This run uses the ASAP7 PDK with modified .lib files. The gates' delay, capacitance and power values were changed, so the results differ from those of the original ASAP7. The other PDK files (.lef, .gds, wire RC) are unchanged.

$ cat src/rtl/commit_arbiter_pkg.sv
// commit_arbiter_pkg
//   Shared definitions for the commit path: datapath widths, commit packet
//   field ranges, reservation-station id width and the idle RSID encoding.
//   Imported by the commit arbiter, its interface and its sub-modules.
package commit_arbiter_pkg;

    localparam int DATA_ADDRESS_WIDTH = 16;
    localparam int DATA_ROW_WIDTH     = 96;
    localparam int RS_ID_WIDTH        = 4;
    localparam int RESULT_ID_WIDTH    = 4;
    localparam int WE_WIDTH           = 3;

    // RSID 0 on the commit bus means "no commit" to every station.
    localparam logic [RS_ID_WIDTH-1:0] RS_ID_IDLE = '0;

    localparam int MOD_COMMIT_DATA_LSB    = 0;
    localparam int MOD_COMMIT_DATA_MSB    = MOD_COMMIT_DATA_LSB + DATA_ROW_WIDTH - 1;
    localparam int MOD_COMMIT_TAG_LSB     = MOD_COMMIT_DATA_MSB + 1;
    localparam int MOD_COMMIT_TAG_MSB     = MOD_COMMIT_TAG_LSB + RESULT_ID_WIDTH - 1;
    localparam int MOD_COMMIT_RSID_LSB    = MOD_COMMIT_TAG_MSB + 1;
    localparam int MOD_COMMIT_RSID_MSB    = MOD_COMMIT_RSID_LSB + RS_ID_WIDTH - 1;
    localparam int MOD_COMMIT_PACKET_SIZE = MOD_COMMIT_RSID_MSB + 1;

    // Register-file write port as captured at the grant edge.
    typedef struct packed {
        logic                          writeEnable;
        logic [WE_WIDTH-1:0]           we;
        logic [DATA_ADDRESS_WIDTH-1:0] address;
        logic [DATA_ROW_WIDTH-1:0]     data;
    } rfWrite_t;

    function automatic logic [MOD_COMMIT_PACKET_SIZE-1:0] packCommit(
        input logic [RS_ID_WIDTH-1:0]     rsId,
        input logic [RESULT_ID_WIDTH-1:0] tag,
        input logic [DATA_ROW_WIDTH-1:0]  data
    );
        logic [MOD_COMMIT_PACKET_SIZE-1:0] packet;
        packet = '0;
        packet[MOD_COMMIT_RSID_MSB:MOD_COMMIT_RSID_LSB] = rsId;
        packet[MOD_COMMIT_TAG_MSB:MOD_COMMIT_TAG_LSB]   = tag;
        packet[MOD_COMMIT_DATA_MSB:MOD_COMMIT_DATA_LSB] = data;
        return packet;
    endfunction

endpackage

$ cat src/rtl/commit_arbiter_if.sv
// commit_arbiter_if
//   Bundles the reservation-station commit requests/results and the
//   arbiter's broadcast / register-file outputs.
//   i* : per-station requests and packed result fields, plus iFreeze
//   o* : grant vector, commit bus packet, RF write port, commit counter
//   slave  : the arbiter side
//   master : the station / environment side
interface commit_arbiter_if
    import commit_arbiter_pkg::*;
#(
    parameter int RS_COUNT = 8
);

    logic [RS_COUNT-1:0]                    iCommitRequest;
    logic [RESULT_ID_WIDTH*RS_COUNT-1:0]    iId;
    logic [WE_WIDTH*RS_COUNT-1:0]           iWE;
    logic [DATA_ADDRESS_WIDTH*RS_COUNT-1:0] iDestination;
    logic [DATA_ROW_WIDTH*RS_COUNT-1:0]     iResult;
    logic                                   iFreeze;

    logic [RS_COUNT-1:0]                    oCommitGranted;
    logic [MOD_COMMIT_PACKET_SIZE-1:0]      oCommitBus;
    logic                                   oRFWriteEnable;
    logic [WE_WIDTH-1:0]                    oRFWE;
    logic [DATA_ADDRESS_WIDTH-1:0]          oRFAddress;
    logic [DATA_ROW_WIDTH-1:0]              oRFData;
    logic [15:0]                            oCommitCount;

    modport master (
        output iCommitRequest, iId, iWE, iDestination, iResult, iFreeze,
        input  oCommitGranted, oCommitBus, oRFWriteEnable, oRFWE,
               oRFAddress, oRFData, oCommitCount
    );

    modport slave (
        input  iCommitRequest, iId, iWE, iDestination, iResult, iFreeze,
        output oCommitGranted, oCommitBus, oRFWriteEnable, oRFWE,
               oRFAddress, oRFData, oCommitCount
    );

endinterface

$ cat src/rtl/FFD_POSEDGE_SYNCRONOUS_RESET.sv
// FFD_POSEDGE_SYNCRONOUS_RESET
//   Codebase register cell: rising-edge flop bank with synchronous
//   active-high reset to zero and a load enable.
//   Clock, Reset, Enable : control
//   D / Q                : SIZE-bit data in / registered data out
module FFD_POSEDGE_SYNCRONOUS_RESET #(
    parameter int SIZE = 1
) (
    input  logic            Clock,
    input  logic            Reset,
    input  logic            Enable,
    input  logic [SIZE-1:0] D,
    output logic [SIZE-1:0] Q
);

    always_ff @(posedge Clock) begin
        if (Reset) begin
            Q <= '0;
        end else if (Enable) begin
            Q <= D;
        end
    end

endmodule

$ cat src/rtl/rr_priority_select.sv
// rr_priority_select
//   Combinational round-robin selector. Searches iRequest starting at
//   iPointer, wrapping modulo REQ_COUNT, and returns the first set bit.
//   iRequest     : request vector
//   iPointer     : highest-priority index (0..REQ_COUNT-1)
//   oWinner      : one-hot winner, zero when nothing is requested
//   oWinnerIndex : binary index of the winner
//   oAnyValid    : at least one request present
module rr_priority_select
    import commit_arbiter_pkg::*;
#(
    parameter int REQ_COUNT = 8
) (
    input  logic [REQ_COUNT-1:0]   iRequest,
    input  logic [RS_ID_WIDTH-1:0] iPointer,
    output logic [REQ_COUNT-1:0]   oWinner,
    output logic [RS_ID_WIDTH-1:0] oWinnerIndex,
    output logic                   oAnyValid
);

    // Wrap-around search as two ascending passes: indices at or above the
    // pointer first, then everything from zero.
    always_comb begin
        oWinner      = '0;
        oWinnerIndex = '0;
        oAnyValid    = 1'b0;
        for (int unsigned k = 0; k < REQ_COUNT; k++) begin
            if (!oAnyValid && iRequest[k] && (k >= 32'(iPointer))) begin
                oAnyValid    = 1'b1;
                oWinner[k]   = 1'b1;
                oWinnerIndex = RS_ID_WIDTH'(k);
            end
        end
        for (int unsigned k = 0; k < REQ_COUNT; k++) begin
            if (!oAnyValid && iRequest[k]) begin
                oAnyValid    = 1'b1;
                oWinner[k]   = 1'b1;
                oWinnerIndex = RS_ID_WIDTH'(k);
            end
        end
    end

endmodule

$ cat src/rtl/commit_arbiter.sv
// commit_arbiter
//   Round-robin arbiter granting one reservation station per cycle access
//   to the commit bus and the register-file write port.
//   Clock, Reset           : rising-edge clock, synchronous active-high reset
//   bus.iCommitRequest     : one request bit per station (bit k = RS id k+1)
//   bus.iId/iWE/iDestination/iResult : packed per-station result fields
//   bus.iFreeze            : suppresses granting
//   bus.oCommitGranted     : combinational one-hot-or-zero grant
//   bus.oCommitBus         : registered packet {RSID, tag, data}, RSID 0 = idle
//   bus.oRF*               : registered register-file write port
//   bus.oCommitCount       : grants since reset, wraps at 16 bits
module commit_arbiter
    import commit_arbiter_pkg::*;
#(
    parameter int RS_COUNT = 8
) (
    input  logic              Clock,
    input  logic              Reset,
    commit_arbiter_if.slave   bus
);

    localparam logic [RS_ID_WIDTH-1:0] LAST_INDEX = RS_ID_WIDTH'(RS_COUNT - 1);

    logic [RS_ID_WIDTH-1:0]            pointer;
    logic [RS_COUNT-1:0]               winnerOneHot;
    logic [RS_ID_WIDTH-1:0]            winnerIndex;
    logic                              anyValid;
    logic                              grantValid;

    logic [RESULT_ID_WIDTH-1:0]        selId;
    logic [WE_WIDTH-1:0]               selWE;
    logic [DATA_ADDRESS_WIDTH-1:0]     selDestination;
    logic [DATA_ROW_WIDTH-1:0]         selResult;

    logic [MOD_COMMIT_PACKET_SIZE-1:0] packetNext;
    rfWrite_t                          rfNext;
    rfWrite_t                          rfQ;
    logic [15:0]                       commitCount;

    rr_priority_select #(
        .REQ_COUNT (RS_COUNT)
    ) prioritySelect (
        .iRequest     (bus.iCommitRequest),
        .iPointer     (pointer),
        .oWinner      (winnerOneHot),
        .oWinnerIndex (winnerIndex),
        .oAnyValid    (anyValid)
    );

    // Reset also masks the grant so an in-flight capture is discarded.
    assign grantValid         = anyValid & ~bus.iFreeze & ~Reset;
    assign bus.oCommitGranted = grantValid ? winnerOneHot : '0;

    // AND-OR mux of the winner's fields, driven by the one-hot vector.
    always_comb begin
        selId          = '0;
        selWE          = '0;
        selDestination = '0;
        selResult      = '0;
        for (int unsigned k = 0; k < RS_COUNT; k++) begin
            if (winnerOneHot[k]) begin
                selId          = bus.iId[k*RESULT_ID_WIDTH +: RESULT_ID_WIDTH];
                selWE          = bus.iWE[k*WE_WIDTH +: WE_WIDTH];
                selDestination = bus.iDestination[k*DATA_ADDRESS_WIDTH +: DATA_ADDRESS_WIDTH];
                selResult      = bus.iResult[k*DATA_ROW_WIDTH +: DATA_ROW_WIDTH];
            end
        end
    end

    // Idle cycles load zeros, so RSID returns to RS_ID_IDLE one cycle later.
    always_comb begin
        packetNext = packCommit(RS_ID_IDLE, '0, '0);
        rfNext     = '0;
        if (grantValid) begin
            packetNext         = packCommit(winnerIndex + RS_ID_WIDTH'(1), selId, selResult);
            rfNext.writeEnable = |selWE;
            rfNext.we          = selWE;
            rfNext.address     = selDestination;
            rfNext.data        = selResult;
        end
    end

    FFD_POSEDGE_SYNCRONOUS_RESET #(
        .SIZE (MOD_COMMIT_PACKET_SIZE)
    ) commitBusReg (
        .Clock  (Clock),
        .Reset  (Reset),
        .Enable (1'b1),
        .D      (packetNext),
        .Q      (bus.oCommitBus)
    );

    FFD_POSEDGE_SYNCRONOUS_RESET #(
        .SIZE ($bits(rfWrite_t))
    ) rfWriteReg (
        .Clock  (Clock),
        .Reset  (Reset),
        .Enable (1'b1),
        .D      (rfNext),
        .Q      (rfQ)
    );

    assign bus.oRFWriteEnable = rfQ.writeEnable;
    assign bus.oRFWE          = rfQ.we;
    assign bus.oRFAddress     = rfQ.address;
    assign bus.oRFData        = rfQ.data;

    always_ff @(posedge Clock) begin
        if (Reset) begin
            pointer     <= '0;
            commitCount <= '0;
        end else if (grantValid) begin
            pointer     <= (winnerIndex == LAST_INDEX) ? '0 : winnerIndex + RS_ID_WIDTH'(1);
            commitCount <= commitCount + 16'd1;
        end
    end

    assign bus.oCommitCount = commitCount;

endmodule

$ cat src/flat_wrapper.sv
// flat-port wrapper written by rule: the top's interface ports become plain ports
module commit_arbiter_flat import commit_arbiter_pkg::*;
#(
    parameter int RS_COUNT = 8
)
  (Clock, Reset, bus_iCommitRequest, bus_iId, bus_iWE, bus_iDestination, bus_iResult, bus_iFreeze, bus_oCommitGranted, bus_oCommitBus, bus_oRFWriteEnable, bus_oRFWE, bus_oRFAddress, bus_oRFData, bus_oCommitCount);
  commit_arbiter_if #(.RS_COUNT(RS_COUNT)) bus_i ();
  input  logic Clock;
  input  logic Reset;
  input wire logic [$bits(bus_i.iCommitRequest)-1:0] bus_iCommitRequest;
  input wire logic [$bits(bus_i.iId)-1:0] bus_iId;
  input wire logic [$bits(bus_i.iWE)-1:0] bus_iWE;
  input wire logic [$bits(bus_i.iDestination)-1:0] bus_iDestination;
  input wire logic [$bits(bus_i.iResult)-1:0] bus_iResult;
  input wire logic [$bits(bus_i.iFreeze)-1:0] bus_iFreeze;
  output wire logic [$bits(bus_i.oCommitGranted)-1:0] bus_oCommitGranted;
  output wire logic [$bits(bus_i.oCommitBus)-1:0] bus_oCommitBus;
  output wire logic [$bits(bus_i.oRFWriteEnable)-1:0] bus_oRFWriteEnable;
  output wire logic [$bits(bus_i.oRFWE)-1:0] bus_oRFWE;
  output wire logic [$bits(bus_i.oRFAddress)-1:0] bus_oRFAddress;
  output wire logic [$bits(bus_i.oRFData)-1:0] bus_oRFData;
  output wire logic [$bits(bus_i.oCommitCount)-1:0] bus_oCommitCount;
  assign bus_i.iCommitRequest = bus_iCommitRequest;
  assign bus_i.iId = bus_iId;
  assign bus_i.iWE = bus_iWE;
  assign bus_i.iDestination = bus_iDestination;
  assign bus_i.iResult = bus_iResult;
  assign bus_i.iFreeze = bus_iFreeze;
  assign bus_oCommitGranted = bus_i.oCommitGranted;
  assign bus_oCommitBus = bus_i.oCommitBus;
  assign bus_oRFWriteEnable = bus_i.oRFWriteEnable;
  assign bus_oRFWE = bus_i.oRFWE;
  assign bus_oRFAddress = bus_i.oRFAddress;
  assign bus_oRFData = bus_i.oRFData;
  assign bus_oCommitCount = bus_i.oCommitCount;
  commit_arbiter #(.RS_COUNT(RS_COUNT)) u_core (.Clock(Clock), .Reset(Reset), .bus(bus_i));
endmodule
$ cat config.mk
export PLATFORM = asap7
export DESIGN_NAME = commit_arbiter_flat
export DESIGN_NICKNAME = d
export VERILOG_FILES = /design/src/rtl/commit_arbiter_pkg.sv /design/src/rtl/commit_arbiter_if.sv /design/src/rtl/FFD_POSEDGE_SYNCRONOUS_RESET.sv /design/src/rtl/rr_priority_select.sv /design/src/rtl/commit_arbiter.sv /design/src/flat_wrapper.sv
export SDC_FILE = /design/constraint.sdc
export NUM_CORES = 1
export LEC_CHECK = 0
export ABC_CLOCK_PERIOD_IN_PS = 390
export BC_NLDM_LIB_FILES = /design/modified/asap7sc7p5t_AO_RVT_FF_nldm_211120.lib /design/modified/asap7sc7p5t_INVBUF_RVT_FF_nldm_220122.lib /design/modified/asap7sc7p5t_OA_RVT_FF_nldm_211120.lib /design/modified/asap7sc7p5t_SIMPLE_RVT_FF_nldm_211120.lib /design/modified/asap7sc7p5t_SEQ_RVT_FF_nldm_220123.lib
export BUFFER_PORTS_ARGS = -buffer_cell BUFx4_ASAP7_75t_R
export CAP_MARGIN = 20
export CORE_AREA = 1 1 40.3 40.5
export CORNER = BC
export DETAILED_ROUTE_END_ITERATION = 8
export DIE_AREA = 0 0 41.3 41.5
export PLACE_DENSITY = 0.52
export SLEW_MARGIN = 20
export SYNTH_ARGS = -nofsm -noshare
export SYNTH_HDL_FRONTEND = slang
export SYNTH_HIERARCHICAL = 1
export SYNTH_MINIMUM_KEEP_SIZE = 0
export SYNTH_SLANG_ARGS = --single-unit
export TNS_END_PERCENT = 100
$ cat constraint.sdc
# times in ps, capacitances in fF
create_clock -name Clock -period 390 [get_ports Clock]
set_clock_uncertainty 20 [all_clocks]
set_input_delay 0 -clock Clock [delete_from_list [all_inputs] [get_ports Clock]]
set_output_delay 0 -clock Clock [all_outputs]
set_load 2 [all_outputs]
$ cat asap7_excerpts/config.mk
# Some lines of asap7/config.mk
# A value set with ?= is a default, which the design's own settings replace.
export DONT_USE_CELLS          = *x1p*_ASAP7* *xp*_ASAP7*
export DONT_USE_CELLS          += SDF* ICG*
export MIN_ROUTING_LAYER       ?= M2
export MIN_CLK_ROUTING_LAYER   ?= M4
export MAX_ROUTING_LAYER       ?= M7
$ cat asap7_excerpts/tech.lef
# Some lines of asap7/lef/asap7_tech_1x_201209.lef
LAYER M2
  TYPE ROUTING ;
  DIRECTION HORIZONTAL ;
  WIDTH 0.018 ;
  PITCH 0.045 0.036 ;
END M2
LAYER M3
  TYPE ROUTING ;
  DIRECTION VERTICAL ;
  PITCH 0.036 ;
  WIDTH 0.018 ;
END M3
LAYER M4
  TYPE ROUTING ;
  DIRECTION HORIZONTAL ;
  PITCH 0.048 ;
  WIDTH 0.024 ;
END M4
LAYER M5
  TYPE ROUTING ;
  DIRECTION VERTICAL ;
  PITCH 0.048 ;
  WIDTH 0.024 ;
END M5
LAYER M6
  TYPE ROUTING ;
  DIRECTION HORIZONTAL ;
  PITCH 0.064 ;
  WIDTH 0.032 ;
END M6
LAYER M7
  TYPE ROUTING ;
  DIRECTION VERTICAL ;
  PITCH 0.064 ;
  WIDTH 0.032 ;
  TYPE ROUTING ;
  DIRECTION VERTICAL ;
END M7
# Some lines of asap7/lef/asap7sc7p5t_28_R_1x_220121a.lef
SITE asap7sc7p5t
  CLASS CORE ;
  SIZE 0.054 BY 0.270 ;
END asap7sc7p5t
$ cat asap7_excerpts/setRC.tcl
# Some lines of asap7/setRC.tcl
# kohm/um and fF/um, for estimates until the routed wires are extracted.
set_layer_rc -layer M2 -resistance 4.62311E-02 -capacitance 1.84542E-01
set_layer_rc -layer M3 -resistance 3.63251E-02 -capacitance 1.53955E-01
set_layer_rc -layer M4 -resistance 2.03083E-02 -capacitance 1.89434E-01
set_layer_rc -layer M5 -resistance 1.93005E-02 -capacitance 1.71593E-01
set_layer_rc -layer M6 -resistance 1.18619E-02 -capacitance 1.76146E-01
set_layer_rc -layer M7 -resistance 1.25311E-02 -capacitance 1.47030E-01
set_wire_rc -signal -resistance 3.23151E-02 -capacitance 1.73323E-01
set_wire_rc -clock -resistance 5.13971E-02 -capacitance 1.44549E-01
$ cat asap7_excerpts/modified/cells.lib
/* Modified .lib (not the original ASAP7 values) */
/* Excerpt of the modified library that the flow read. It holds, for a selection of cell families,
   the type with the most instances after synthesis (run 1). It also covers part of the worst setup
   path after layout (run 1). Delay tables are given for some arcs of that path, cut to the rows and
   columns near its slews and loads. Where several tables fit an arc's edges, the slowest sets its
   delay; tables that set no delay on this path are left out. The other tables are samples, cut to
   their first index points. Units and nominal conditions, the same in each file, are given once.
   Other cells, attributes and tables are omitted. */
/* /design/modified/asap7sc7p5t_AO_RVT_FF_nldm_211120.lib (modified) */
library (asap7sc7p5t_AO_RVT_FF_nldm_211120) {
  delay_model : table_lookup;
  capacitive_load_unit (1,ff);
  leakage_power_unit : "1pW";
  time_unit : "1ps";
  voltage_unit : "1V";
  nom_voltage : 0.77;
  lu_table_template (delay_template_7x7_x1) {
    variable_1 : input_net_transition;
    variable_2 : total_output_net_capacitance;
  }
  cell (AO21x1_ASAP7_75t_R) {
    area : 0.08748;
    leakage_power () {
      value : 45.9285;
    }
    pin (Y) {
      direction : output;
      function : "(A1 * A2) + (B)";
      max_capacitance : 46.08;
    }
    pin (A1) {
      direction : input;
      capacitance : 0.440206;
    }
    pin (A2) {
      direction : input;
      capacitance : 0.450263;
    }
    pin (B) {
      direction : input;
      capacitance : 0.450469;
    }
  }
  cell (AO221x1_ASAP7_75t_R) {
    area : 0.1458;
    pin (Y) {
      direction : output;
      function : "(A1 * A2) + (B1 * B2) + (C)";
      max_capacitance : 46.08;
      timing () {
        related_pin : "B1";
        timing_sense : positive_unate;
        timing_type : combinational;
        when : "(A1 * !A2 * B2 * !C)";
        cell_fall (delay_template_7x7_x1) {
          index_1 ("5, 10, 20");
          index_2 ("0.72, 1.44");
          values ( \
            "19.5116, 22.1437", \
            "20.7791, 23.4098", \
            "23.6725, 26.2815" \
          );
        }
      }
    }
    pin (A1) {
      direction : input;
      capacitance : 0.372323;
    }
    pin (A2) {
      direction : input;
      capacitance : 0.348051;
    }
    pin (B1) {
      direction : input;
      capacitance : 0.405009;
    }
    pin (B2) {
      direction : input;
      capacitance : 0.381686;
    }
    pin (C) {
      direction : input;
      capacitance : 0.379433;
    }
  }
}
/* /design/modified/asap7sc7p5t_INVBUF_RVT_FF_nldm_220122.lib (modified) */
library (asap7sc7p5t_INVBUF_RVT_FF_nldm_211120) {
  lu_table_template (delay_template_7x7_x1) {
    variable_1 : input_net_transition;
    variable_2 : total_output_net_capacitance;
  }
  cell (BUFx12f_ASAP7_75t_R) {
    area : 0.26244;
    pin (Y) {
      direction : output;
      function : "A";
      max_capacitance : 368.64;
      timing () {
        related_pin : "A";
        timing_sense : positive_unate;
        timing_type : combinational;
        cell_fall (delay_template_7x7_x1) {
          index_1 ("20, 40, 80");
          index_2 ("5.76, 11.52, 23.04, 46.08");
          values ( \
            "15.8528, 17.5088, 20.2857, 25.1683", \
            "19.9508, 21.6917, 24.5605, 29.5282", \
            "25.7247, 27.5657, 30.5946, 35.7118" \
          );
        }
      }
    }
    pin (A) {
      direction : input;
      capacitance : 1.95131;
    }
  }
  cell (BUFx2_ASAP7_75t_R) {
    area : 0.0729;
    leakage_power () {
      value : 72.1922;
    }
    pin (Y) {
      direction : output;
      function : "A";
      max_capacitance : 92.16;
    }
    pin (A) {
      direction : input;
      capacitance : 0.432782;
    }
  }
  cell (INVx1_ASAP7_75t_R) {
    area : 0.04374;
    leakage_power () {
      value : 22.5052;
    }
    pin (Y) {
      direction : output;
      function : "!A";
      max_capacitance : 46.08;
      timing () {
        related_pin : "A";
        timing_sense : negative_unate;
        timing_type : combinational;
        cell_fall (delay_template_7x7_x1) {
          index_1 ("10, 20");
          index_2 ("1.44, 2.88");
          values ( \
            "4.36519, 6.25334", \
            "5.58811, 7.8974" \
          );
        }
      }
    }
    pin (A) {
      direction : input;
      capacitance : 0.711065;
    }
  }
}
/* /design/modified/asap7sc7p5t_OA_RVT_FF_nldm_211120.lib (modified) */
library (asap7sc7p5t_OA_RVT_FF_nldm_211120) {
  lu_table_template (delay_template_7x7_x1) {
    variable_1 : input_net_transition;
    variable_2 : total_output_net_capacitance;
  }
  power_lut_template (power_template_7x7_x1) {
    variable_1 : input_transition_time;
    variable_2 : total_output_net_capacitance;
  }
  cell (OA21x2_ASAP7_75t_R) {
    area : 0.10206;
    leakage_power () {
      value : 50.909;
    }
    pin (Y) {
      direction : output;
      function : "(A1 * B) + (A2 * B)";
      max_capacitance : 92.16;
      timing () {
        related_pin : "A1";
        timing_sense : positive_unate;
        timing_type : combinational;
        cell_fall (delay_template_7x7_x1) {
          index_1 ("5, 10, 20");
          index_2 ("1.44, 2.88");
          values ( \
            "13.0814, 14.9953", \
            "13.9028, 15.8128", \
            "15.5961, 17.5002" \
          );
        }
      }
      internal_power () {
        related_pin : "B";
        when : "(!A1 * A2)";
        rise_power (power_template_7x7_x1) {
          index_1 ("5, 10, 20");
          index_2 ("1.44, 2.88, 5.76");
          values ( \
            "0.17688, 0.185066, 0.194187", \
            "0.172074, 0.179716, 0.189322", \
            "0.168199, 0.173668, 0.177037" \
          );
        }
      }
    }
    pin (A1) {
      direction : input;
      capacitance : 0.649275;
    }
    pin (A2) {
      direction : input;
      capacitance : 0.680915;
    }
    pin (B) {
      direction : input;
      capacitance : 0.668137;
    }
  }
}
/* /design/modified/asap7sc7p5t_SIMPLE_RVT_FF_nldm_211120.lib (modified) */
library (asap7sc7p5t_SIMPLE_RVT_FF_nldm_250407) {
  lu_table_template (delay_template_7x7) {
    variable_1 : input_net_transition;
    variable_2 : total_output_net_capacitance;
  }
  power_lut_template (power_template_7x7) {
    variable_1 : input_transition_time;
    variable_2 : total_output_net_capacitance;
  }
  cell (AND2x2_ASAP7_75t_R) {
    area : 0.08748;
    cell_leakage_power : 53.0059;
    leakage_power () {
      value : 53.0059;
    }
    pin (Y) {
      direction : output;
      function : "(A * B)";
      max_capacitance : 92.16;
      internal_power () {
        related_pin : "B";
        rise_power (power_template_7x7) {
          index_1 ("5, 10");
          index_2 ("1.44, 2.88");
          values ( \
            "0.814238, 0.841429", \
            "0.801926, 0.825693" \
          );
        }
      }
    }
    pin (A) {
      direction : input;
      capacitance : 0.565527;
    }
    pin (B) {
      direction : input;
      capacitance : 0.577011;
    }
  }
  cell (AND3x1_ASAP7_75t_R) {
    area : 0.08748;
    pin (Y) {
      direction : output;
      function : "(A * B * C)";
      max_capacitance : 46.08;
      timing () {
        related_pin : "A";
        timing_sense : positive_unate;
        timing_type : combinational;
        cell_rise (delay_template_7x7) {
          index_1 ("20, 40");
          index_2 ("0.72, 1.44");
          values ( \
            "10.9156, 12.3484", \
            "12.7929, 14.2401" \
          );
        }
      }
    }
    pin (A) {
      direction : input;
      capacitance : 0.653322;
    }
    pin (B) {
      direction : input;
      capacitance : 0.612447;
    }
    pin (C) {
      direction : input;
      capacitance : 0.645417;
    }
  }
  cell (NAND2x1_ASAP7_75t_R) {
    area : 0.08748;
    cell_leakage_power : 51.116;
    leakage_power () {
      value : 51.116;
    }
    pin (Y) {
      direction : output;
      function : "(!A) + (!B)";
      max_capacitance : 46.08;
      timing () {
        related_pin : "B";
        timing_sense : negative_unate;
        timing_type : combinational;
        cell_rise (delay_template_7x7) {
          index_1 ("5, 10");
          index_2 ("0.72, 1.44");
          values ( \
            "3.61317, 4.82101", \
            "4.52624, 5.75151" \
          );
        }
      }
    }
    pin (A) {
      direction : input;
      capacitance : 1.03582;
    }
    pin (B) {
      direction : input;
      capacitance : 1.03733;
    }
  }
  cell (NOR2x1_ASAP7_75t_R) {
    area : 0.08748;
    cell_leakage_power : 22.019;
    leakage_power () {
      value : 22.019;
    }
    pin (Y) {
      direction : output;
      function : "(!A * !B)";
      max_capacitance : 46.08;
      timing () {
        related_pin : "A";
        timing_sense : negative_unate;
        timing_type : combinational;
        cell_fall (delay_template_7x7) {
          index_1 ("10, 20");
          index_2 ("2.88, 5.76");
          values ( \
            "10.3055, 15.392", \
            "12.6629, 17.7806" \
          );
        }
      }
    }
    pin (A) {
      direction : input;
      capacitance : 0.947813;
    }
    pin (B) {
      direction : input;
      capacitance : 0.960645;
    }
  }
  cell (OR2x2_ASAP7_75t_R) {
    area : 0.08748;
    cell_leakage_power : 88.6432;
    leakage_power () {
      value : 88.6432;
    }
    pin (Y) {
      direction : output;
      function : "(A) + (B)";
      max_capacitance : 92.16;
      timing () {
        related_pin : "A";
        timing_sense : positive_unate;
        timing_type : combinational;
        cell_rise (delay_template_7x7) {
          index_1 ("5, 10, 20");
          index_2 ("1.44, 2.88");
          values ( \
            "8.99873, 10.4826", \
            "9.98197, 11.462", \
            "11.8351, 13.3151" \
          );
        }
      }
    }
    pin (A) {
      direction : input;
      capacitance : 0.499484;
    }
    pin (B) {
      direction : input;
      capacitance : 0.497677;
    }
  }
  cell (TIEHIx1_ASAP7_75t_R) {
    area : 0.04374;
    cell_leakage_power : 0.44972;
    leakage_power () {
      value : 0.44972;
    }
    pin (H) {
      direction : output;
      function : "1";
    }
  }
  cell (XNOR2x2_ASAP7_75t_R) {
    area : 0.16038;
    cell_leakage_power : 74.0952;
    leakage_power () {
      value : 74.0952;
    }
    pin (Y) {
      direction : output;
      function : "(A * B) + (!A * !B)";
      max_capacitance : 92.16;
      timing () {
        related_pin : "A";
        timing_sense : non_unate;
        timing_type : combinational;
        cell_rise (delay_template_7x7) {
          index_1 ("5, 10");
          index_2 ("1.44, 2.88");
          values ( \
            "17.4177, 19.3223", \
            "18.3882, 20.2973" \
          );
        }
      }
    }
    pin (A) {
      direction : input;
      capacitance : 0.887437;
    }
    pin (B) {
      direction : input;
      capacitance : 0.831759;
    }
  }
}
/* /design/modified/asap7sc7p5t_SEQ_RVT_FF_nldm_220123.lib (modified) */
library (asap7sc7p5t_SEQ_RVT_FF_nldm_220123) {
  lu_table_template (delay_template_7x7) {
    variable_1 : input_net_transition;
    variable_2 : total_output_net_capacitance;
  }
  power_lut_template (passive_power_template_7x1) {
    variable_1 : input_transition_time;
  }
  cell (DFFHQNx1_ASAP7_75t_R) {
    area : 0.2916;
    leakage_power () {
      value : 97.9537;
    }
    pin (QN) {
      direction : output;
      function : "IQN";
      max_capacitance : 46.08;
      timing () {
        related_pin : "CLK";
        timing_sense : non_unate;
        timing_type : rising_edge;
        cell_fall (delay_template_7x7) {
          index_1 ("10, 20");
          index_2 ("0.72, 1.44");
          values ( \
            "22.6098, 25.0025", \
            "24.4289, 26.8222" \
          );
        }
      }
    }
    pin (CLK) {
      direction : input;
      capacitance : 0.438488;
      internal_power () {
        when : "(!D * !QN)";
        fall_power (passive_power_template_7x1) {
          index_1 ("5, 10");
          values ( \
            "0.554753, 0.550275" \
          );
        }
      }
    }
    pin (D) {
      direction : input;
      capacitance : 0.521934;
    }
    ff (IQN,IQNN) {
      clocked_on : "CLK";
      next_state : "!D";
    }
  }
}
# results with the modified .lib
# ---- Word-level counts from Yosys, hierarchy flattened
# Index checks and enable logic that the tools add are counted.
dict set report word_totals {
  out_inout_bits 244
  word_cells 140
  inputBits 963
  reg_bits 240
}
dict set report classes {
  add_sub_neg 2
  n_eq_ne 1
  n_bitwise 5
  magnitude_cmp 8
  mux 80
  reduce_logical 40
}
# cell count
set ops {}
lappend ops {{$mux W96} 8}
lappend ops {{$mux W16} 8}
lappend ops {{$mux W4} 23}
lappend ops {{$mux W1} 32}
lappend ops {{$mux W3} 8}
lappend ops {{$logic_and A1 B1 Y1} 23}
lappend ops {{$add A16 B1 Y16 const B} 1}
lappend ops {{$ge A3 B4 Y1 const A} 4}
lappend ops {{$logic_not A1 Y1} 15}
lappend ops {{$ge A1 B4 Y1 const A} 2}
lappend ops {{$ge A2 B4 Y1 const A} 2}
lappend ops {{$mux W8} 1}
lappend ops {{$add A4 B1 Y4 const B} 1}
lappend ops {{$eq A4 B3 Y1 const B} 1}
lappend ops {{$not A1 Y1} 3}
lappend ops {{$reduce_or A3 Y1} 1}
lappend ops {{$and A1 B1 Y1} 2}
lappend ops {{$reduce_or A2 Y1} 1}

# ---- Longest topological paths before layout
# Gate-level depths: netlist (run 1).
dict set report depth {
  depth_word 59
  ltp_mapped 18
  depth_no_buf 15
}

# ---- Modules after synthesis
# Netlist (run 1), hierarchy kept.
# module area_each_um2 seq_area_each_um2 instances cells_each
set modules_own_cells {}
lappend modules_own_cells {commit_arbiter 157.712 5.832 1 1535}
lappend modules_own_cells {{FFD_POSEDGE_SYNCRONOUS_RESET at u_core.rfWriteReg} 77.012 33.826 1 619}
lappend modules_own_cells {{FFD_POSEDGE_SYNCRONOUS_RESET at u_core.commitBusReg} 68.380 30.326 1 555}
lappend modules_own_cells {rr_priority_select 5.876 0.000 1 64}

# ---- Least setup slack after synthesis (run 1)
# OpenSTA, ideal clock, no wires.
dict set report synth_path {
  kind {flip-flop to flip-flop}
  start {register u_core.pointer[2]}
  end {register u_core.rfWriteReg.Q[10]}
  required_ps 362.5
  synth_period_minus_slack_ps 298.3
  setup_ps 7.5
  stages_incl_launch_ff 19
  setup_slack_ps 91.7
  path_buffers 4
  arrival_time_ps 270.8
  cell_sequence {DFFHQNx1 > INVx1 > BUFx6f > NOR2x1 > OA211x2 > AOI211x1 > AND3x1 > AO32x1 > BUFx2 > INVx1 > BUFx2 > BUFx2 > OA21x2 > AO221x1 > AO221x1 > OA211x2 > OA21x2 > NAND2x1 > AOI21x1}
}
dict set report synth_between {
  elab_cells_between_ends 89
  classes_between {8 x order compare; 39 x mux; 3 x bitwise; 39 x reduce/logical}
}
# item line
set synth_rtl {}
lappend synth_rtl {{start: declaration} commit_arbiter.sv:24} ;# logic [RS_ID_WIDTH-1:0] pointer;
lappend synth_rtl {{start signal: assignment} commit_arbiter.sv:113} ;# pointer <= (winnerIndex == LAST_INDEX) ? '0 : winnerIndex + RS_ID_WIDTH'(1);
lappend synth_rtl {{$ge A1 B4 Y1} rr_priority_select.sv:28} ;# if (!oAnyValid && iRequest[k] && (k >= 32'(iPointer))) begin
lappend synth_rtl {{$logic_and A1 B1 Y1} rr_priority_select.sv:28}
lappend synth_rtl {{$mux W1} rr_priority_select.sv:28}
lappend synth_rtl {{$logic_not A1 Y1} rr_priority_select.sv:28}
lappend synth_rtl {{$logic_and A1 B1 Y1 (2 in series)} rr_priority_select.sv:28}
lappend synth_rtl {{$mux W1} rr_priority_select.sv:28}
lappend synth_rtl {{$logic_not A1 Y1} rr_priority_select.sv:28}
lappend synth_rtl {{$logic_and A1 B1 Y1 (2 in series)} rr_priority_select.sv:28}
lappend synth_rtl {{[... 24 more ...]} n/a}
lappend synth_rtl {{$logic_not A1 Y1} rr_priority_select.sv:35} ;# if (!oAnyValid && iRequest[k]) begin
lappend synth_rtl {{$logic_and A1 B1 Y1} rr_priority_select.sv:35}
lappend synth_rtl {{$mux W1} rr_priority_select.sv:35}
lappend synth_rtl {{$logic_not A1 Y1} rr_priority_select.sv:35}
lappend synth_rtl {{$logic_and A1 B1 Y1} rr_priority_select.sv:35}
lappend synth_rtl {{$mux W1 *} rr_priority_select.sv:35}
lappend synth_rtl {{named net u_core.winnerOneHot[2]} commit_arbiter.sv:25} ;# logic [RS_COUNT-1:0] winnerOneHot;
lappend synth_rtl {{$mux W96 * (6 in series)} commit_arbiter.sv:61} ;# if (winnerOneHot[k]) begin
lappend synth_rtl {{end signal: assignment} FFD_POSEDGE_SYNCRONOUS_RESET.sv:18} ;# Q <= '0;
lappend synth_rtl {{end signal: assignment} FFD_POSEDGE_SYNCRONOUS_RESET.sv:20} ;# Q <= D;
lappend synth_rtl {{end: declaration} FFD_POSEDGE_SYNCRONOUS_RESET.sv:13} ;# output logic [SIZE-1:0] Q
# The timed path passes the listed nets; every way through them passes the cells marked *.
# A chain may end at the register's enable or synchronous reset.

# ---- Worst setup path in the final report (run 1)
dict set report layout_path {
  start {register u_core.pointer[2]}
  end {register u_core.commitBusReg.Q[77]}
}
dict set report layout_between {
  elab_cells_between_ends 89
  classes_between {8 x order compare; 39 x mux; 3 x bitwise; 39 x reduce/logical}
}
# item line
set layout_rtl {}
lappend layout_rtl {{$ge A1 B4 Y1} rr_priority_select.sv:28}
lappend layout_rtl {{$logic_and A1 B1 Y1} rr_priority_select.sv:28}
lappend layout_rtl {{$mux W1} rr_priority_select.sv:28}
lappend layout_rtl {{$logic_not A1 Y1} rr_priority_select.sv:28}
lappend layout_rtl {{$logic_and A1 B1 Y1 (2 in series)} rr_priority_select.sv:28}
lappend layout_rtl {{$mux W1} rr_priority_select.sv:28}
lappend layout_rtl {{$logic_not A1 Y1} rr_priority_select.sv:28}
lappend layout_rtl {{$logic_and A1 B1 Y1 (2 in series)} rr_priority_select.sv:28}
lappend layout_rtl {{[... 21 more ...]} n/a}
lappend layout_rtl {{$logic_not A1 Y1} rr_priority_select.sv:35}
lappend layout_rtl {{$logic_and A1 B1 Y1} rr_priority_select.sv:35}
lappend layout_rtl {{$mux W1} rr_priority_select.sv:35}
lappend layout_rtl {{$logic_not A1 Y1} rr_priority_select.sv:35}
lappend layout_rtl {{$logic_and A1 B1 Y1} rr_priority_select.sv:35}
lappend layout_rtl {{$mux W1 *} rr_priority_select.sv:35}
lappend layout_rtl {{named net u_core.winnerOneHot[1]} commit_arbiter.sv:25}
lappend layout_rtl {{$mux W96 * (7 in series)} commit_arbiter.sv:61}
lappend layout_rtl {{end signal: assignment} FFD_POSEDGE_SYNCRONOUS_RESET.sv:18}
lappend layout_rtl {{end signal: assignment} FFD_POSEDGE_SYNCRONOUS_RESET.sv:20}
lappend layout_rtl {{end: declaration} FFD_POSEDGE_SYNCRONOUS_RESET.sv:13}
# Marks and branches as above.

# ---- The excerpt's cells in the synthesized netlist (run 1)
# cell count area_um2
set synth_cells_by_type {}
lappend synth_cells_by_type {OA21x2 356 36.333}
lappend synth_cells_by_type {INVx1 262 11.460}
lappend synth_cells_by_type {AND2x2 259 22.657}
lappend synth_cells_by_type {AO21x1 244 21.345}
lappend synth_cells_by_type {DFFHQNx1 240 69.984}
lappend synth_cells_by_type {AO221x1 233 33.971}
lappend synth_cells_by_type {NAND2x1 229 20.033}
lappend synth_cells_by_type {OR2x2 226 19.770}
lappend synth_cells_by_type {BUFx2 210 15.309}
lappend synth_cells_by_type {AND3x1 21 1.837}
lappend synth_cells_by_type {XNOR2x2 7 1.123}
lappend synth_cells_by_type {NOR2x1 6 0.525}
lappend synth_cells_by_type {BUFx12f 1 0.262}
lappend synth_cells_by_type {TIEHIx1 1 0.044}
lappend synth_cells_by_type {{other types (19)} 478 54.325}
lappend synth_cells_by_type {total 2773 308.979}

# ---- Slew, load and delay along the final worst setup path (run 1)
# Loads are pin plus wire capacitance. Wire resistance can move a delay away from a plain table lookup.
dict set report layout_path_start {
  kind {flip-flop to flip-flop}
  launch_clock_arrival_ps 64.8
}
# cell pins edges wire_delay_in_ps in_slew_ps load_fF cell_delay_ps t_out_ps
set layout_arcs {}
lappend layout_arcs {DFFHQNx1 CLK->QN rise->fall 0.0 10.6 0.88 23.2 88.1}
lappend layout_arcs {INVx1 A->Y fall->rise 0.1 9.2 5.41 10.1 98.3}
lappend layout_arcs {NOR2x1 A->Y rise->fall 0.5 19.7 3.00 12.7 111.6}
lappend layout_arcs {OA211x2 C->Y fall->fall 0.2 15.9 2.26 24.8 136.6}
lappend layout_arcs {AOI211x1 B->Y fall->rise 0.2 10.3 2.84 19.1 155.9}
lappend layout_arcs {AND3x1 A->Y rise->rise 0.4 32.3 1.17 13.0 169.2}
lappend layout_arcs {OA21x2 A1->Y rise->rise 0.0 6.7 3.94 15.3 184.5}
lappend layout_arcs {INVx1 A->Y rise->fall 1.4 13.7 2.14 5.7 191.7}
lappend layout_arcs {BUFx6f A->Y fall->fall 0.1 7.8 22.90 14.2 206.0}
lappend layout_arcs {BUFx12f A->Y fall->fall 16.9 55.6 22.75 22.2 245.1}
lappend layout_arcs {AO21x1 A2->Y fall->fall 20.5 65.7 1.12 26.6 292.3}
lappend layout_arcs {AO221x1 B1->Y fall->fall 0.2 10.7 0.43 19.9 312.3}
lappend layout_arcs {AO221x1 B1->Y fall->fall 0.0 8.1 0.60 19.8 332.2}
lappend layout_arcs {OA211x2 B->Y fall->fall 0.0 10.1 0.54 19.5 351.8}
lappend layout_arcs {BUFx2 A->Y fall->fall 0.0 6.9 0.68 12.1 363.9}
lappend layout_arcs {OA21x2 A1->Y fall->fall 0.0 4.8 0.64 12.0 375.9}
lappend layout_arcs {BUFx2 A->Y fall->fall 0.1 4.6 2.65 14.0 390.0}
lappend layout_arcs {NAND2x1 B->Y fall->rise 0.4 9.7 0.55 4.2 394.5}
lappend layout_arcs {BUFx2 A->Y rise->rise 0.0 4.1 0.94 11.0 405.6}
lappend layout_arcs {AOI21x1 A1->Y rise->fall 0.1 5.7 0.59 6.4 412.0}
lappend layout_arcs {BUFx2 A->Y fall->fall 0.0 15.8 0.72 14.8 426.8}
dict set report layout_path_end {
  arrival_time_ps 426.9
  required_ps 427.1
  setup_slack_ps 0.2
}

# results with the modified .lib
==> results of run 1 <==
repair_timing:
action                     4_1_cts  5_1_grt
hold buffers                   844      264
setup endpoints to repair        0       78
setup buffers                    0        5
resized for setup                0        8
hold endpoints to repair       240      121
worst register-to-register path, stage delays in order, from the launching register on:
cell and delay (ps):
DFFHQNx1 23, INVx1 10, NOR2x1 13, OA211x2 25
AOI211x1 19, AND3x1 13, OA21x2 15, INVx1 7
BUFx6f 14, BUFx12f 39, AO21x1 47, AO221x1 20
AO221x1 20, OA211x2 20, BUFx2 12, OA21x2 12
BUFx2 14, NAND2x1 5, BUFx2 11, AOI21x1 6
BUFx2 15
logic make-up (layout without fill, tap and decap cells):
logic type                after synthesis  after routing  synth area share
other                                   2              3          0.000283
xor gates and xnor gates                9              9           0.00467
AOI/OAI and AO/OA                    1195           1195             0.434
and+or+nand+nor                       772            772             0.219
DFF                                   240            240             0.227
buffers and inverters                 555           2735             0.115
through the flow:
step / util / power (µW)
floorplan: - / 2060
global placement: 0.278 / 2770
detailed placement: 0.278 / 2770
CTS: 0.323 / 4110
global route: 0.336 / 4350
finish: 0.336 / 4220
worst max path at each step:
stage	start	end	depth (start not counted)
finish	u_core/pointer[2]	u_core/commitBusReg/Q[77]	20
global placement	u_core/pointer[2]	u_core/rfWriteReg/Q[4]	15
detailed placement	u_core/pointer[2]	u_core/commitBusReg/Q[11]	15
CTS	u_core/pointer[2]	u_core/commitBusReg/Q[77]	19
floorplan	u_core/pointer[2]	u_core/rfWriteReg/Q[10]	18
global route	u_core/pointer[2]	u_core/commitBusReg/Q[77]	20
area by class of cell:
class | count | area (µm²) | area share
Timing Repair Buffer | 2435 | 216 | 0.416
Multi-Input combinational cell | 1976 | 203 | 0.391
Sequential cell | 240 | 70.0 | 0.135
Inverter | 264 | 11.6 | 0.0223
Tap cell | 366 | 10.7 | 0.0205
Clock buffer | 27 | 7.16 | 0.0138
Clock inverter | 9 | 0.787 | 0.00151
Tie cell | 3 | 0.131 | 0.000252
power by group:
group          switching (µW)  leakage (µW)  internal (µW)
combinational             829         0.234           1590
sequential               21.3        0.0257            759
clock                     370       0.00626            649
total                    1220         0.266           3000
flip-flops by register name, summed over array words and instances (netlist names):
name / flops
u_core/bus.oCommitCount: 16
u_core/commitBusReg/Q: 104
u_core/pointer: 4
u_core/rfWriteReg/Q: 116
cells in the final DEF (no fill, tap or decap), drive strengths merged, types with 7 or more instances in the layout:
cell type / instances
AND2: 259
OA211: 124
AOI21: 222
OR3: 15
XNOR2: 7
OR4: 10
NAND2: 229
AND3: 21
AO221: 233
BUF: 2462
OR2: 226
OA21: 356
DFFHQN: 240
AO21: 245
INV: 273
metal layers:
metal  vias up  share of wire
M7           -              0
M6           0        0.00028
M5           8          0.078
M4         879           0.14
M3        3228           0.43
M2       19673           0.35
M1       13970              -
==> out/qor.yml, run 1 <==
cts:
  cts_buffers: 20
  clock_latency_ps: 66
  cts-root-buf: "BUFx8"
  clkSlewWorstSetupHoldPaths_ps: 11
  h-tree-depth: 1
  clockBufferDepth: 3
  clock_sinks: 240
  cts_tree: "done"
worst_setup_path:
  cp_data_required_time_ps: 427
  cpPeakStageDelay_ps: 27
  slowest_stage: "AO21x1"
  regToRegStartpoint: "u_core/pointer[2]"
  r2r_setup_slack_ps: 0.2
  reg2reg_depth: 20
  critPathTopFamily: "compound AO/OA/AOI/OAI gates"
  arrival_ps: 427
  critPathKind: "reg -> reg"
  critPathMaxFanout: 30
  cpMostUsedCell: "BUFx2"
  crit_path_cell_trace: "INVx1 -> NOR2x1 -> OA211x2 -> AOI211x1 -> AND3x1 -> OA21x2 -> INVx1 -> BUFx6f -> BUFx12f -> AO21x1 -> AO221x1 -> AO221x1 -> OA211x2 -> BUFx2 -> OA21x2 -> BUFx2 -> NAND2x1 -> BUFx2 -> AOI21x1 -> BUFx2"
  worstSetupStartpointType: "register"
  crit_buf_inv: 8
  worstSetupEndpointType: "register"
  r2r-end: "u_core/commitBusReg/Q[77]"
synthesis:
  synth_area_leaders: "DFFHQNx1, OA21x2, AO221x1"
  syn-cell-area_um2: 309
  seq_area_frac_synth: 0.227
  synth-async-reset-ratio: 0
  yosysUniqueCellTypes: 33
  yosys_most_used_dff: "DFFHQNx1"
  ys_warn_count: 36
  synth_top_area_cell: "DFFHQNx1"
  synth_seq_cells: 240
  synth_top_area_frac: 0.227
  netlist_instances: 2773
  syn_area_per_cell_um2: 0.111
  synthTopCellsByCount: "OA21x2, INVx1, AND2x2"
  yosys.cell_count.top_type: "OA21x2"
timing:
  layout_setup_ws_ps: 0.165
  slew_headroom: -2.22
  fin_crit_sh: 1.00
  finalHoldViolations: 0
  worst-slew-pin-transition_ps: 1030
  fmax_mhz: 2570
  whs_ps: 2.63
  tns_ps: 0
  fin_crit_ps: 390
  setup-violations-final: 0
  finalMaxSlewViolations: 262
detailed_routing:
  ant_nets: 0
  wl_per_cell_um: 3.33
  drt_iter0_drc: 914
  dr_wl_m4_um: 2480
  drt-m2-wl_um: 6230
  drc: 0
  drtPass1Iterations: 5
  vias_per_cell: 7.10
  vias: 37758
  wl_m3_um: 7620
  wl_um: 17700
place:
  gp_congestion: 0.636
  portBuffers: 1206
  hpwl_um: 13700
  placed_cell_area_um2: 430
  dp_cells: 4170
  post-place-ws_ps: 30.2
power_and_ir_drop:
  p_leak_uw: 0.266
  vdd_ir_drop_max_uv: 3990
  p_per_area_mw_per_mm2: 8120
global_routing:
  grt_pass1_wl_um: 23600
  grt.total_usage: 0.117
  grt_max_degree: 233
  m4_usage: 0.0638
  grt-ovfl-total: 0
  grt.busiest_layer: "M2"
  m3_usage: 0.214
  grt_pass1_vias: 33904
  use_m2: 0.247
die:
  fp.dieArea_mm2: 0.00171
  io_pins: 1207
  rows: 146
  start_util: 0.200
  die_w_um: 41.3
  die_h_um: 41.5
  core-area_mm2: 0.00155
final_layout:
  syn_to_final_growth_pct: 68.3
  antenna_cells: 0
  drive_above_1_share: 0.699
  nNetsFinal: 5903
  final_area_um2: 520
  fillers: 7832
  fin_cells: 5320
job:
  drv_cap: 0
min_path:
  worstHoldEndpoint: "u_core/rfWriteReg/Q[84]"
  hold_path_class: "in -> reg"
  min_path_cells: 8
  min_from: "bus_iResult[564]"
status:
  status: "finished with violations"
  violations: "slew limit"
Note: power is estimated with default switching activity, not from simulation.
==> inputs of run 2 (changes only) <==
- CORE_AREA: 1 1 40.3 40.5 -> 1 1 40.8 41
- DIE_AREA: 0 0 41.3 41.5 -> 0 0 41.8 42
- MAX_ROUTING_LAYER: unset -> M5
- PLACE_DENSITY: 0.52 -> 0.51
- RECOVER_POWER: unset -> 100
# results with the modified .lib
==> run 2 against run 1 <==
Net effect:
- the flow finishes with violations (slew limit, setup timing)
- cell area about the same
- global-route usage grew 3.5 points
- die area rose by 2.4%
- routed wire length increased by 1.9%
- clock-buffer cell count up 1
- final cell count is 0.23% lower
- fmax is 0.78% lower
- sequential share of layout area is essentially flat
- combinational power hardly changed
- first-iteration DRC count down 0.77%
- critical path depth shrank 2
==> out/qor.yml, run 2 (synthesis results as in run 1) <==
status:
  status: "finished with violations"
  violations: "slew limit, setup timing"
cts:
  clock_sinks: 240
  h-tree-depth: 1
  clkSlewWorstSetupHoldPaths_ps: 12
  cts_buffers: 20
  cts_tree: "done"
  clockBufferDepth: 3
  clock_latency_ps: 63
  cts-root-buf: "BUFx8"
timing:
  grt_setup_unrepaired: "yes"
  whs_ps: 3.40
  layout_setup_ws_ps: -2.91
  slew_headroom: -1.40
  fin_crit_sh: 1.01
  fmax_mhz: 2550
  finalHoldViolations: 0
  worst-slew-pin-transition_ps: 769
  finalMaxSlewViolations: 239
  setup-violations-final: 6
  fin_crit_ps: 393
final_layout:
  largest-register: "u_core/rfWriteReg/Q"
  syn_to_final_growth_pct: 68.3
  nNetsFinal: 5889
  layout_commonest_cell: "BUFx4"
  final_area_um2: 520
  drive_above_1_share: 0.699
  largest_reg_flops: 116
  layout_common_cells: "BUFx4, BUFx2, OA21x2"
  antenna_cells: 0
worst_setup_path:
  regToRegStartpoint: "u_core/pointer[3]"
  r2r_setup_slack_ps: -3
  arrival_ps: 428
  critPathKind: "reg -> reg"
  reg2reg_depth: 18
  cp_data_required_time_ps: 425
  worstSetupEndpointType: "register"
  r2r-end: "u_core/rfWriteReg/Q[32]"
  worstSetupStartpointType: "register"
  critPathMaxFanout: 52
power_and_ir_drop:
  p_per_area_mw_per_mm2: 8200
  p_leak_uw: 0.267
  vdd_ir_drop_max_uv: 3510
die:
  core-area_mm2: 0.00158
  io_pins: 1207
  die_h_um: 42
  fp.dieArea_mm2: 0.00176
  start_util: 0.196
  rows: 147
  die_w_um: 41.8
detailed_routing:
  vias: 37283
  wl_m3_um: 7970
  vias_per_cell: 7.02
  drtPass1Iterations: 5
  wl_um: 18100
  wl_per_cell_um: 3.41
  ant_nets: 0
  dr_wl_m4_um: 2240
  drt_iter0_drc: 907
  drc: 0
  drt-m2-wl_um: 6550
global_routing:
  grt_pass1_wl_um: 24100
  grt_pass1_vias: 33869
  grt-ovfl-total: 0
  grt_max_degree: 233
  grt.total_usage: 0.152
place:
  portBuffers: 1206
  gp_congestion: 0.689
  placed_cell_area_um2: 430
  hpwl_um: 13800
job:
  drv_cap: 0
min_path:
  min_path_cells: 9
  worstHoldEndpoint: "u_core/rfWriteReg/Q[113]"
  hold_path_class: "in -> reg"
  min_from: "bus_iWE[19]"
## run 2: changes by cell type in the layout (fill, tap and decap cells not counted), moves of 2 or more
cell | before | now
BUFx16f | 19 | 23
BUFx2 | 1108 | 1097
BUFx3 | 91 | 89
BUFx4 | 1209 | 1207
BUFx4f | 5 | 1
BUFx6f | 24 | 26
INVx1 | 259 | 254
INVx2 | 8 | 12
INVx3 | 2 | 4
INVx6 | 2 | 0
## run 2: area by class of cell
cell class	instances	area [µm²]
inverters	264	11.7
clock inverters	8	0.583
clock buffers	28	7.90
fillers	7989	1060
repair buffers	2421	215
flip-flops and latches	240	70.0
tie cells	3	0.131
multi-input cells	1976	203
well taps	368	10.7
## run 2: worst max path at each step
stage                       from  slack, ps                        end  cells past startpoint
2_1_floorplan  u_core/pointer[2]         92    u_core/rfWriteReg/Q[10]                     18
3_3_place_gp   u_core/pointer[0]         34    u_core/rfWriteReg/Q[39]                     15
3_5_place_dp   u_core/pointer[2]         35  u_core/commitBusReg/Q[92]                     15
4_1_cts        u_core/pointer[2]          2  u_core/commitBusReg/Q[30]                     19
5_1_grt        u_core/pointer[3]         -2  u_core/commitBusReg/Q[23]                     20
6_report       u_core/pointer[3]         -3    u_core/rfWriteReg/Q[32]                     18
## run 2: what timing repair did
item,4_1_cts,5_1_grt
setup buffers,0,9
setup endpoints to repair,0,120
resized for setup,0,16
endpoints found under the hold margin,240,154
hold buffers,842,260
## run 2: where the power goes
part / internal (µW) / switching, µW
clock network: 712 / 369
logic: 1570 / 832
registers: 759 / 21.9
total: 3040 / 1220
## run 2: metal layers
metal,vias to the layer above,GRT usage,share of wire
M7,-,-,0
M6,0,-,0
M5,0,0.0453,0.072
M4,893,0.0585,0.12
M3,3020,0.223,0.44
M2,19428,0.247,0.36
M1,13942,-,-
## run 2: per-stage QoR
stage                      util  power, µW  std cells  worst slack, ps  TNS (ps)
after floorplan               -       2060       2774             91.7         0
after global placement    0.272       2780       4163             34.3         0
after detailed placement  0.272       2780       4163             35.4         0
after CTS                 0.317       4150       5041             2.01         0
after global routing      0.330       4390       5308            -2.15     -8.94
final                     0.330       4260       5308            -2.91     -11.3
## run 2: critical path: stages (launching register included)
cell and delay, ps:
DFFHQNx1 26, INVx2 7, NOR2x1 10, AO32x1 24, AOI211x1 21, BUFx3 17
AND4x2 13, OA21x2 16, BUFx6f 15, AO221x1 49, AO221x1 20, OA211x2 15
OA21x2 12, BUFx2 11, BUFx2 13, NAND2x1 3, BUFx2 11, AOI21x1 7
BUFx2 16
